## config.mk

```make
export PLATFORM = ihp-sg13g2
export DESIGN_NAME = adc_sch_arbiter
export DESIGN_NICKNAME = d
export VERILOG_FILES = /design/src/rtl/adc_sch_arbiter.sv
export SDC_FILE = /design/constraint.sdc
export NUM_CORES = 1
export LEC_CHECK = 0
export BUFFER_PORTS_ARGS = -buffer_cell sg13g2_buf_2
export CORE_MARGIN = 24
export CORE_UTILIZATION = 51
export DETAILED_ROUTE_END_ITERATION = 8
export GPL_ROUTABILITY_DRIVEN = 0
export MAX_ROUTING_LAYER = Metal4
export PLACE_DENSITY_LB_ADDON = 0.08
export RECOVER_POWER = 50
export SYNTH_ARGS = -nofsm -noshare
export SYNTH_HDL_FRONTEND = slang
export SYNTH_SLANG_ARGS = --single-unit
export TNS_END_PERCENT = 1
```

## constraint.sdc

```tcl
create_clock -name clk_adc_sch_12m -period 1.3 [get_ports clk_adc_sch_12m]
set_clock_uncertainty 0.15 [all_clocks]
set_input_delay 0.065 -clock clk_adc_sch_12m [delete_from_list [all_inputs] [get_ports clk_adc_sch_12m]]
set_output_delay 0.065 -clock clk_adc_sch_12m [all_outputs]
set_load 0.05 [all_outputs]
```

## src/rtl/adc_sch_arbiter.sv

```systemverilog
// Round-robin ADC conversion scheduler: arbitrate, settle the mux, start, collect result, ack.
// Define ADC_SCH_TIMEOUT_EN to abort conversions that see no adc_done within TMO_CYC cycles.
module adc_sch_arbiter #(
    parameter int NUM_REQ = 3,
    parameter int CHW     = 4,
    parameter int DW      = 10,
    parameter int TMO_CYC = 255
) (
    input  logic                   clk_adc_sch_12m,
    input  logic                   adc_reset_n,
    input  logic [NUM_REQ-1:0]     req,
    input  logic [NUM_REQ*CHW-1:0] req_chan,
    input  logic [7:0]             settle_cycles,
    output logic [CHW-1:0]         adc_chan_sel,
    output logic                   adc_start,
    input  logic                   adc_done,
    input  logic [DW-1:0]          adc_data,
    output logic [NUM_REQ-1:0]     ack,
    output logic [DW-1:0]          result_data,
    output logic                   result_err,
    output logic                   busy,
    output logic                   ungate_req
);

    localparam int IW = $clog2(NUM_REQ);

    if (NUM_REQ < 2 || NUM_REQ > 8 || TMO_CYC < 1) begin : g_param_chk
        $error("adc_sch_arbiter: parameter out of range");
    end

    typedef enum logic [2:0] {IDLE, SETTLE, START, CONV, RESP} state_t;

    state_t          state, state_nxt;
    logic [IW-1:0]   ptr, grant, arb_idx;
    logic            arb_vld;
    logic [7:0]      settle_cnt;
    logic            conv_tmo;

    // First pending requester at or after ptr; the descending scan lets the lowest offset win.
    always_comb begin : p_arb
        int            pos;
        logic [IW-1:0] pos_i;
        arb_vld = 1'b0;
        arb_idx = '0;
        pos     = 0;
        pos_i   = '0;
        for (int k = NUM_REQ - 1; k >= 0; k--) begin
            pos = int'(ptr) + k;
            if (pos >= NUM_REQ) pos = pos - NUM_REQ;
            pos_i = IW'(pos);
            if (req[pos_i]) begin
                arb_vld = 1'b1;
                arb_idx = pos_i;
            end
        end
    end

    always_ff @(posedge clk_adc_sch_12m or negedge adc_reset_n) begin
        if (!adc_reset_n) state <= IDLE;
        else              state <= state_nxt;
    end

    always_comb begin
        state_nxt = state;
        case (state)
            IDLE:    if (arb_vld) state_nxt = (settle_cycles != 8'd0) ? SETTLE : START;
            SETTLE:  if (settle_cnt <= 8'd1) state_nxt = START;
            START:   state_nxt = CONV;
            CONV:    if (adc_done || conv_tmo) state_nxt = RESP;
            RESP:    state_nxt = IDLE;
            default: state_nxt = IDLE;
        endcase
    end

    always_comb begin
        busy       = (state != IDLE);
        adc_start  = (state == START);
        ack        = '0;
        if (state == RESP) ack[grant] = 1'b1;
        ungate_req = busy | (|req);
    end

    always_ff @(posedge clk_adc_sch_12m or negedge adc_reset_n) begin
        if (!adc_reset_n) begin
            ptr          <= '0;
            grant        <= '0;
            adc_chan_sel <= '0;
            settle_cnt   <= '0;
            result_data  <= '0;
        end else begin
            case (state)
                IDLE: if (arb_vld) begin
                    grant        <= arb_idx;
                    adc_chan_sel <= req_chan[arb_idx*CHW +: CHW];
                    settle_cnt   <= settle_cycles;
                end
                SETTLE: settle_cnt <= settle_cnt - 8'd1;
                CONV: begin
                    if (adc_done)      result_data <= adc_data;
                    else if (conv_tmo) result_data <= '0;
                end
                RESP: ptr <= (grant == IW'(NUM_REQ - 1)) ? '0 : grant + 1'b1;
                default: ;
            endcase
        end
    end

`ifdef ADC_SCH_TIMEOUT_EN
    localparam int TW = $clog2(TMO_CYC + 1);

    logic [TW-1:0] tmo_cnt;

    // Counter is zeroed while in START so it reads 0 on the first CONV cycle.
    assign conv_tmo = (state == CONV) && (tmo_cnt == TW'(TMO_CYC - 1));

    always_ff @(posedge clk_adc_sch_12m or negedge adc_reset_n) begin
        if (!adc_reset_n) begin
            tmo_cnt    <= '0;
            result_err <= 1'b0;
        end else begin
            if (state == START)     tmo_cnt <= '0;
            else if (state == CONV) tmo_cnt <= tmo_cnt + 1'b1;
            if (state == CONV) begin
                if (adc_done)      result_err <= 1'b0;
                else if (conv_tmo) result_err <= 1'b1;
            end
        end
    end
`else
    assign conv_tmo   = 1'b0;
    assign result_err = 1'b0;
`endif

endmodule

```

==> results of run 1 <==
[layer usage]
layer   vias to the layer above  wire length (µm)
Metal2                      709              4116
Metal3                       41              2707
Metal4                        0               208
Metal1                      824                 -
Metal5                        -                 0
[cell families (layout without fill, tap and decap cells)]
group / Yosys count / in the layout / share of synthesized area
flip-flops: 29 / 29 / 0.5162
other: 1 / 1 / 0.002637
buffers and inverters: 15 / 126 / 0.03626
multiplexers: 10 / 10 / 0.06592
AND/OR/NAND/NOR: 64 / 64 / 0.2142
XOR/XNOR: 1 / 1 / 0.005274
AO/OA/AOI/OAI: 45 / 45 / 0.1595
[through the flow]
step / cell area (µm²) / setup TNS (ns) / power (µW) / utilization / std cells
final: 4024 / 0 / 4056 / 0.8054 / 276
after CTS: 3997 / 0 / 4095 / 0.7999 / 274
after global routing: 4024 / -0.04328 / 4279 / 0.8054 / 276
after detailed placement: 3337 / 0 / 3564 / 0.6678 / 230
after floorplan: 2752 / -0.2232 / 3049 / - / 165
after global placement: 3337 / 0 / 3493 / 0.6678 / 230
[cells in the mapped netlist]
library cell,count
nand2b_2,1
nand3_1,3
dfrbpq_1,29
buf_1,2
buf_4,1
nor2_1,12
nor3_1,7
inv_2,1
mux2_1,10
nand2_2,1
nand3b_1,2
o21ai_1,28
nor2b_1,5
or2_1,1
nor4_1,3
nor2b_2,1
nand2b_1,3
inv_1,10
buf_2,1
nor3_2,4
a21oi_1,10
tielo,1
a221oi_1,4
a22oi_1,1
nand2_1,14
a21o_1,2
nand4_1,1
and2_1,5
nor2_2,1
xnor2_1,1
[sequential cells by signal (all words and copies together) (netlist names)]
signal / cells
state: 3
adc_chan_sel: 4
settle_cnt: 8
grant: 2
result_data: 10
ptr: 2
[power groups by stage]
| stage | Clock (µW) | Combinational (µW) | Sequential, µW |
|---|---|---|---|
| 6_report | 475 | 1570 | 2010 |
| 3_3_place_gp | 0 | 1500 | 1990 |
| 5_1_grt | 518 | 1710 | 2050 |
| 4_1_cts | 480 | 1610 | 2000 |
| 2_1_floorplan | 0 | 740 | 2310 |
| 3_5_place_dp | 0 | 1550 | 2020 |
[cell type report]
class,count,share of cell area
Sequential cell,29,0.3539
Multi-Input combinational cell,120,0.3079
Timing Repair Buffer,103,0.2845
Clock buffer,9,0.03246
Inverter,11,0.01533
Clock inverter,3,0.004058
Tie cell,1,0.001803
[worst min-delay path: cells and delay by family]
kind / cells / cell delay (ns)
buffers and inverters: 1 / 0.06
AND/OR/NAND/NOR: 1 / 0.06
AO/OA/AOI/OAI: 3 / 0.16
[what timing repair did]
| item | 4_1_cts | 5_1_grt |
|---|---|---|
| resized for setup | 0 | 9 |
| setup buffers | 1 | 2 |
| pin swaps | 1 | 1 |
| hold buffers | 31 | 0 |
| hold endpoints to repair | 32 | 0 |
| setup endpoints to repair | 2 | 3 |
[worst max-delay path by stage]
stage	startpoint	to	slack, ns
finish	state[0]$_DFFE_PN0P_	ack[1]	0.05
CTS	state[0]$_DFFE_PN0P_	ack[1]	0.002
floorplan	state[0]$_DFFE_PN0P_	ptr[0]$_DFFE_PN0P_	-0.11
global route	state[0]$_DFFE_PN0P_	ack[1]	-0.04
global placement	state[2]$_DFFE_PN0P_	result_data[1]$_DFFE_PN0P_	0.21
detailed placement	state[0]$_DFFE_PN0P_	adc_chan_sel[3]$_DFFE_PN0P_	0.14
==> summary.md, run 1 <==
| Metric | Value |
|---|---|
| Routed len/inst | ~25 µm |
| TritonCTS buffer count | 9 |
| WL final | 7.032 mm |
| Final WS setup | roughly 0.049 ns |
| Max-fanout violation count | 0 |
| Final antenna diode count | 0 |
| Power Density | 1008 mW/mm² |
| Hold depth | 5 |
| Area of the multi-input gates | between 0.001 and 0.0015 mm² |
| Final hold vios | 0 |
| Startpoint types | flop |
| Worst Min Path Start | req_chan[8] |
| Routed Antenna Nets | 0 |
| Syn nets | 201 |
| Headroom to the max-slew limit | 0.9076 |
| Distinct cell type count after synthesis | 30 |
| Slew Viols, Final | 0 |
| Synthesized flop and latch total | 29 |
| DRT iter0 DRCs | approximately 180 |
| Routed vias | ~1600 |
| FF+latch area | 0.001424 mm² |
| Post-synthesis area per instance | between 15 and 20 µm² |
| Yosys warning total | 1 |
| # port buffers | between 50 and 60 |
| RSZ-0062 raised after global routing | yes |
| Row count | 18 |
| Global-route wire length before repair | around 11 mm |
| GRT Metal4 Usage | 0.0006498 |
| Mapped Area | around 0.0028 mm² |
| Most frequent cells in the layout | 38 x buf_2, 31 x dlygate4sd3_1, 30 x buf_1 |
| Die X | 121.5 µm |
| CP Class | reg -> out |
| Cell count after synthesis | 165 |
| Gr busiest metal | Metal2 |
| Critical path capture point type | output port |
| FF-to-FF End | result_data[8]$_DFFE_PN0P_ |
| Post-synth top area share | 0.5162 |
| Crit path depth | 5 |
| Slowest cell on crit path | dfrbpq_2 |
| GR Util All Layers | 0.09466 |
| CTS Sinks | 29 |
| P_sw | roughly 1400 µW |
| Max VDD drop | 6806 µV |
| First drt pass iteration count | 4 |
| Initial antenna violation count | 0 |
| Top post-synthesis cells by area | dfrbpq_1 52%, o21ai_1 9.2%, mux2_1 6.6%, nand2_1 3.7%, a21oi_1 3.3% |
| Root Buffer Master | buf_4 |
| Status | finished clean |
| Register area share after synthesis | 0.5162 |
| Max-cap violations | 0 |
| Fin crit share | 0.9622 |
| Critical Path RT | between 1 and 1.5 ns |
| Pin slew with the least headroom to its limit | 0.2318 ns |
| DPL Wire Length | 5.328 mm |
| Metal3 Track Usage GR | 0.09161 |
| Hold_ws | around 0.018 ns |
| Grt Metal2 use | 0.1927 |
| Die area | approximately 0.015 mm² |
| Cell internal pwr | around 2600 µW |
| Hold Path Sink | adc_chan_sel[0]$_DFFE_PN0P_ |
| Reg clk slew, reported paths | 0.04 ns |
| Final nets | between 300 and 400 |
| Cell family with most CP delay | buffers and inverters |
| CP Data Arrival Time | between 1 and 1.5 ns |
| Core area | 0.004997 mm² |
| GRT overflow | 0 |
| CP max stage delay | between 0.2 and 0.25 ns |
| Fill cells | about 210 |
| DRC violations left | 0 |
| Launching point of the worst reg2reg path | state[2]$_DFFE_PN0P_ |
| Logic gate share of total power | 0.387 |
| Number of global-route vias before repair | around 1600 |
| Tmin final | about 1.3 ns |
| CTS H-tree lvls | 3 |
| Vias per cell | 5.703 |
| Skew-Pair Late Insertion Delay | ~0.21 ns |
| # IOs | 57 |
| Switching Share | 0.3530 |
| Crit path max fanout | 5 |
| Clock share of power | 0.117 |
| Place WS | 0.1430 ns |
| Share of cells above drive strength 1 | 0.2319 |
| CTS tree | built |
| Final setup violation count | 0 |
| Largest net degree at the start of global routing | 9 |
| Taps Inserted | 0 |
| Most common cell after layout, fill and taps aside | buf_2 |
| Cells along the critical path | inv_1, nand3_1, buf_1, nor3_2, buf_8 |
| CTS Buffer Depth | 2 |
| CP Buf/Inv Count | 3 |
| Die height | approximately 120 µm |
| P_leak | ~0.094 µW |
| Seq pwr share | 0.496 |
| Cell accounting for the most synthesized area | dfrbpq_1 |
| Worst Reg-to-Reg Cells | 5 |
| Fmax achieved | ~800 MHz |
| R2R Setup Slk | roughly 0.15 ns |
| Area Growth Syn to Fin | 46.21% |
| Hold Crit Class | in -> reg |
| Starting density of the core | 0.5508 |
Note: power is estimated with default switching activity, not from simulation.
==> run 2: changes to the inputs <==
--- a/config.mk
+++ b/config.mk
@@ -5,9 +5,10 @@
 export SDC_FILE = /design/constraint.sdc
 export NUM_CORES = 1
 export LEC_CHECK = 0
-export BUFFER_PORTS_ARGS = -buffer_cell sg13g2_buf_2
+export BUFFER_PORTS_ARGS = -buffer_cell sg13g2_buf_4
 export CORE_MARGIN = 24
 export CORE_UTILIZATION = 51
+export CTS_CLUSTER_SIZE = 4
 export DETAILED_ROUTE_END_ITERATION = 8
 export GPL_ROUTABILITY_DRIVEN = 0
 export MAX_ROUTING_LAYER = Metal4
==> run 2 against run 1 <==
Effect of this change: maximum frequency is 0.56% lower; clock power is essentially flat; combinational power grew 3%; critical path type is now in -> reg.
==> summary.md, run 2 (synthesis results as in run 1) <==
| Metric | Value |
|---|---|
| Fmax achieved | 795.0 MHz |
| CTS H-tree lvls | 3 |
| FF+latch area | ~0.0014 mm² |
| Global-route wire length before repair | between 10 and 15 mm |
| DRC violations left | 0 |
| CP Capture Point | adc_chan_sel[1]$_DFFE_PN0P_ |
| Share of cells above drive strength 1 | 0.2283 |
| CTS Buffer Depth | 2 |
| Power Density | 975.9 mW/mm² |
| DRT iter0 DRCs | ~160 |
| Max-fanout violation count | 0 |
| Final nets | ~310 |
| Row count | 18 |
| Final setup violation count | 0 |
| Starting density of the core | 0.5508 |
| Tmin final | ~1.3 ns |
| Most common cell after layout, fill and taps aside | buf_4 |
| GRT overflow | 0 |
| Die area | ~0.015 mm² |
| Skew-Pair Late Insertion Delay | roughly 0.21 ns |
| First drt pass iteration count | 4 |
| CP Class | in -> reg |
| Initial antenna violation count | 0 |
| Core area | roughly 0.0050 mm² |
| DR WL Metal4 | about 300 µm |
| Launching point of the worst reg2reg path | state[2]$_DFFE_PN0P_ |
| Fin crit share | 0.9675 |
| Die height | approximately 120 µm |
| Root Buffer Master | buf_4 |
| Area of the multi-input gates | approximately 0.0012 mm² |
| R2R Setup Slk | around 0.06 ns |
| Fill cells | 171 |
| Largest net degree at the start of global routing | 9 |
| Final Power | slightly above 4000 µW |
| Metal2 wire length | ~4.2 mm |
| Slew Viols, Final | 0 |
| Worst Reg-to-Reg Cells | 6 |
| Regs by FF count | result_data (10), settle_cnt (8), adc_chan_sel (4) |
| Metal3 WL post-DR | between 2 and 3 mm |
| Headroom to the max-slew limit | 0.9074 |
| Hold Crit Class | in -> reg |
| Largest register by flop count | result_data |
| Crit path max fanout | 8 |
| Reg clk slew, reported paths | ~0.04 ns |
| Final antenna diode count | 0 |
| Taps Inserted | 0 |
| DPL Wire Length | 5.464 mm |
| Number of global-route vias before repair | roughly 1600 |
| FF-to-FF End | adc_chan_sel[2]$_DFFE_PN0P_ |
| # port buffers | 55 |
| Die X | between 100 and 150 µm |
| # IOs | 57 |
| Max VDD drop | approximately 9400 µV |
| Routed Antenna Nets | 0 |
| Most frequent cells in the layout | 49 x buf_4, 31 x dlygate4sd3_1, 30 x buf_1 |
| Startpoint types | primary input |
| Max-cap violations | 0 |
| Design area | ~0.0042 mm² |
| Max reg flops | 10 |
| Routed vias | around 1600 |
| Area Growth Syn to Fin | 52.93% |
| CP Data Arrival Time | between 1 and 1.5 ns |
| Pin slew with the least headroom to its limit | between 0.2 and 0.25 ns |
| Hold_ws | 0.02937 ns |
| CTS Sinks | 29 |
| CTS tree | built |
| Critical path capture point type | flop |
| Routed len/inst | approximately 26 µm |
| P_leak | 0.09301 µW |
| WL final | around 7.2 mm |
| TritonCTS buffer count | 9 |
| Vias per cell | ~5.8 |
| Status | finished clean |
| Worst setup path start | req[1] |
| RSZ-0062 raised after global routing | yes |
| Critical Path RT | roughly 1.2 ns |
| GR Util All Layers | 0.09653 |
| Final hold vios | 0 |
| Dpl cell area | approximately 0.0036 mm² |
## run 2: cell types whose count changed in the layout (fill, tap and decap cells not counted)
| cell | previous run | this run |
|---|---|---|
| buf_2 | 38 | 1 |
| nor3_1 | 5 | 6 |
| buf_8 | 2 | 1 |
| nor3_2 | 6 | 5 |
| buf_4 | 11 | 49 |
## run 2: through the flow
step / utilization / std cells / worst slack (ns) / setup TNS, ns
after floorplan: - / 165 / -0.1116 / -0.2232
after global placement: 0.7266 / 230 / 0.2058 / 0
after detailed placement: 0.7266 / 230 / 0.1296 / 0
after CTS: 0.8602 / 275 / 0.02255 / 0
after global routing: 0.8424 / 276 / -0.02621 / -0.07878
final: 0.8424 / 276 / 0.04220 / 0
## run 2: repair_timing
item                       CTS  global route
hold buffers                31             0
pin swaps                    1             4
gates resized for setup      0             4
setup endpoints to repair    1             7
hold endpoints to repair    29             0
setup buffers                2             1
## run 2: power by group
group | total, µW | internal [µW] | switching [µW]
Clock | 473 | 259 | 213
Combinational | 1620 | 604 | 1020
Sequential | 2010 | 1790 | 218
Total | 4110 | 2660 | 1450
## run 2: worst min-delay path by stage
stage	from	end	slack [ns]	depth (start not counted)
3_5_place_dp	settle_cycles[3]	settle_cnt[3]$_DFFE_PN0P_	0.11	3
6_report	req_chan[8]	adc_chan_sel[0]$_DFFE_PN0P_	0.03	5
3_3_place_gp	settle_cycles[4]	settle_cnt[4]$_DFFE_PN0P_	0.11	3
4_1_cts	req_chan[10]	adc_chan_sel[2]$_DFFE_PN0P_	0.006	5
5_1_grt	req_chan[8]	adc_chan_sel[0]$_DFFE_PN0P_	0.04	5
2_1_floorplan	adc_reset_n	adc_chan_sel[0]$_DFFE_PN0P_	0.01	0
## run 2: routing by layer
| layer | part of all wire | track usage | vias up |
|---|---|---|---|
| Metal1 | - | - | 822 |
| Metal2 | 0.58 | 0.1995 | 718 |
| Metal3 | 0.38 | 0.09161 | 58 |
| Metal4 | 0.042 | 0 | 0 |
| Metal5 | 0 | - | - |
## run 2: critical path, cell delays in order
cell and delay, ns:
dlygate4sd3_1 0.36, buf_4 0.09, nor3_2 0.15, nand2b_2 0.15, buf_1 0.19, nand2_1 0.12, o21ai_1 0.06
## run 2: cell type report
cell class | count | share of cell area
Tie cell | 1 | 0.001724
Multi-Input combinational cell | 120 | 0.2927
Clock buffer | 9 | 0.03103
Sequential cell | 29 | 0.3384
Clock inverter | 3 | 0.003879
Timing Repair Buffer | 103 | 0.3177
Inverter | 11 | 0.01466
==> run 3: changes to the inputs <==
--- a/config.mk
+++ b/config.mk
@@ -5,11 +5,12 @@
 export SDC_FILE = /design/constraint.sdc
 export NUM_CORES = 1
 export LEC_CHECK = 0
-export BUFFER_PORTS_ARGS = -buffer_cell sg13g2_buf_4
 export CORE_MARGIN = 24
-export CORE_UTILIZATION = 51
+export CORE_UTILIZATION = 55
+export CTS_CLUSTER_DIAMETER = 200
 export CTS_CLUSTER_SIZE = 4
 export DETAILED_ROUTE_END_ITERATION = 8
+export DONT_BUFFER_PORTS = 1
 export GPL_ROUTABILITY_DRIVEN = 0
 export MAX_ROUTING_LAYER = Metal4
 export PLACE_DENSITY_LB_ADDON = 0.08
==> run 3 against run 2 <==
Effect of this change: worst hold slack lost 0.018 ns; critical path depth is the same; power shrank 5.3%; register-to-register slack gained 0.04 ns; utilization shrank 9.2 points; count of clock-buffer cells in the layout is the same; design area shrank 14%; die area shrank 4.4%; via count shrank 10%; non-clock buffer count shrank 50; first-iteration DRC count shrank 51%; setup slack lost 0.016 ns; critical path type unchanged.
==> summary.md, run 3 (synthesis results as in run 1) <==
| Metric | Value |
|---|---|
| DR WL Metal4 | about 230 µm |
| CTS Sinks | 29 |
| Root Buffer Master | buf_4 |
| Die height | roughly 120 µm |
| Die X | roughly 120 µm |
| Routed len/inst | approximately 28 µm |
| DRC violations left | 0 |
| Fin crit share | 0.9801 |
| # IOs | between 50 and 60 |
| Metal3 WL post-DR | about 2.9 mm |
| Regs by FF count | result_data (10), settle_cnt (8), adc_chan_sel (4) |
| CTS H-tree lvls | 3 |
| Skew-Pair Late Insertion Delay | 0.22 ns |
| Row count | 18 |
| First drt pass iteration count | 4 |
| Largest net degree at the start of global routing | 30 |
| Share of cells above drive strength 1 | 0.1195 |
| Final hold vios | 0 |
| Initial antenna violation count | 0 |
| Routed vias | between 1000 and 1500 |
| Max VDD drop | 4752 µV |
| Reg clk slew, reported paths | ~0.040 ns |
| GR Util All Layers | 0.09276 |
| TNS Setup | 0 ns |
| Core area | 0.004801 mm² |
| Max-cap violations | 0 |
| Die area | 0.01410 mm² |
| Final setup violation count | 0 |
| WL final | about 6.4 mm |
| Critical path capture point type | flop |
| Max-fanout violation count | 0 |
| DPL Wire Length | between 4 and 5 mm |
| Tmin final | approximately 1.3 ns |
| Vias per cell | 6.345 |
| Taps Inserted | 0 |
| Hold Crit Class | in -> reg |
| Global-route wire length before repair | approximately 10 mm |
| Most frequent cells in the layout | 35 x dlygate4sd3_1, 29 x dfrbpq_1, 28 x o21ai_1 |
| Final Power | a little under 4000 µW |
| CTS Buffer Depth | 2 |
| Final antenna diode count | 0 |
| Final nets | ~260 |
| Headroom to the max-slew limit | 0.8991 |
| Max reg flops | 10 |
| Metal2 wire length | roughly 3.2 mm |
| Status | finished clean |
| Fill cells | 198 |
| Crit path max fanout | 8 |
| Number of global-route vias before repair | around 1500 |
| # port buffers | 0 |
| DRT iter0 DRCs | 81 |
| Non-Filler Instances | between 200 and 250 |
| Startpoint types | primary input |
| P_leak | 0.1059 µW |
| TritonCTS buffer count | 9 |
| Power Density | ~1100 mW/mm² |
| Placed cells | 174 |
| Slew Viols, Final | 0 |
| CP Data Arrival Time | 1.21 ns |
| GRT overflow | 0 |
| RSZ-0062 raised after global routing | yes |
| Critical Path RT | roughly 1.2 ns |
| Fmax achieved | 784.9 MHz |
| Most common cell after layout, fill and taps aside | dlygate4sd3_1 |
| Routed Antenna Nets | 0 |
| CP Class | in -> reg |
| CTS tree | built |
| Largest register by flop count | result_data |
| Pin slew with the least headroom to its limit | between 0.2 and 0.3 ns |
| Area Growth Syn to Fin | 30.85% |
| Starting density of the core | 0.5733 |
[run 3: changes by cell type in the layout (fill, tap and decap cells not counted)]
cell / change
buf_2: +2
inv_1: -2
inv_2: +2
dlygate4sd3_1: +4
nor3_2: -1
buf_1: -19
buf_4: -36
dfrbpq_1: +2
nor3_1: +1
dfrbpq_2: -2
buf_8: -1
[run 3: worst max-delay path: stages]
cell	delay, ns
dlygate4sd3_1	0.43
nor3_2	0.15
nand2b_2	0.14
buf_1	0.15
buf_4	0.16
nand2_1	0.06
o21ai_1	0.05
[run 3: path summary, 6_finish.rpt]
check                                     start                     endpoint  slack, ns  cells past startpoint
min reg2reg                grant[1]$_DFFE_PN0P_         grant[1]$_DFFE_PN0P_       0.17                      2
max                                      req[2]  adc_chan_sel[3]$_DFFE_PN0P_       0.03                      7
min in group asynchronous           adc_reset_n  adc_chan_sel[3]$_DFFE_PN0P_       0.42                      2
max reg2reg                state[2]$_DFFE_PN0P_  adc_chan_sel[3]$_DFFE_PN0P_       0.10                      6
min                                      req[2]  adc_chan_sel[2]$_DFFE_PN0P_       0.01                      4
max in group asynchronous           adc_reset_n   result_data[1]$_DFFE_PN0P_       0.26                      3
[run 3: where the power goes]
| group | switching, µW | internal (µW) | total, µW |
|---|---|---|---|
| Combinational | 566 | 473 | 1040 |
| Sequential | 589 | 1790 | 2380 |
| Clock | 214 | 259 | 473 |
[run 3: layout make-up]
cell class	instances	area (µm²)	share of cell area
flip-flops and latches	29	1421	0.3945
tie cells	1	7.258	0.002015
clock buffers	9	130.6	0.03627
clock inverters	3	16.33	0.004534
repair buffers	53	736.6	0.2045
inverters	11	65.32	0.01814
multi-input cells	120	1225	0.3401
[run 3: per-stage QoR]
stage	hold slack, ns	utilization	area (µm²)	setup WS [ns]
CTS	0.001701	0.7362	3534	-0.01980
detailed placement	0.02831	0.5854	2811	0.1038
global route	0.003615	0.7502	3602	-0.02806
floorplan	0.01201	-	2752	-0.1116
finish	0.01088	0.7502	3602	0.02591
global placement	0.02481	0.5854	2811	0.1708
[run 3: routing by layer]
layer | vias to the layer above | GRT usage | share of wire
Metal4 | 0 | 0 | 0.035
Metal1 | 718 | - | -
Metal2 | 667 | 0.1689 | 0.51
Metal5 | - | - | 0
Metal3 | 49 | 0.1054 | 0.45
[run 3: timing repair]
action                                  in CTS  in global routing
pin swaps                                    0                  3
resized for setup                            3                  8
endpoints found under the setup margin       3                  9
setup buffers                                0                  1
endpoints found under the hold margin       56                  0
hold buffers                                35                  0
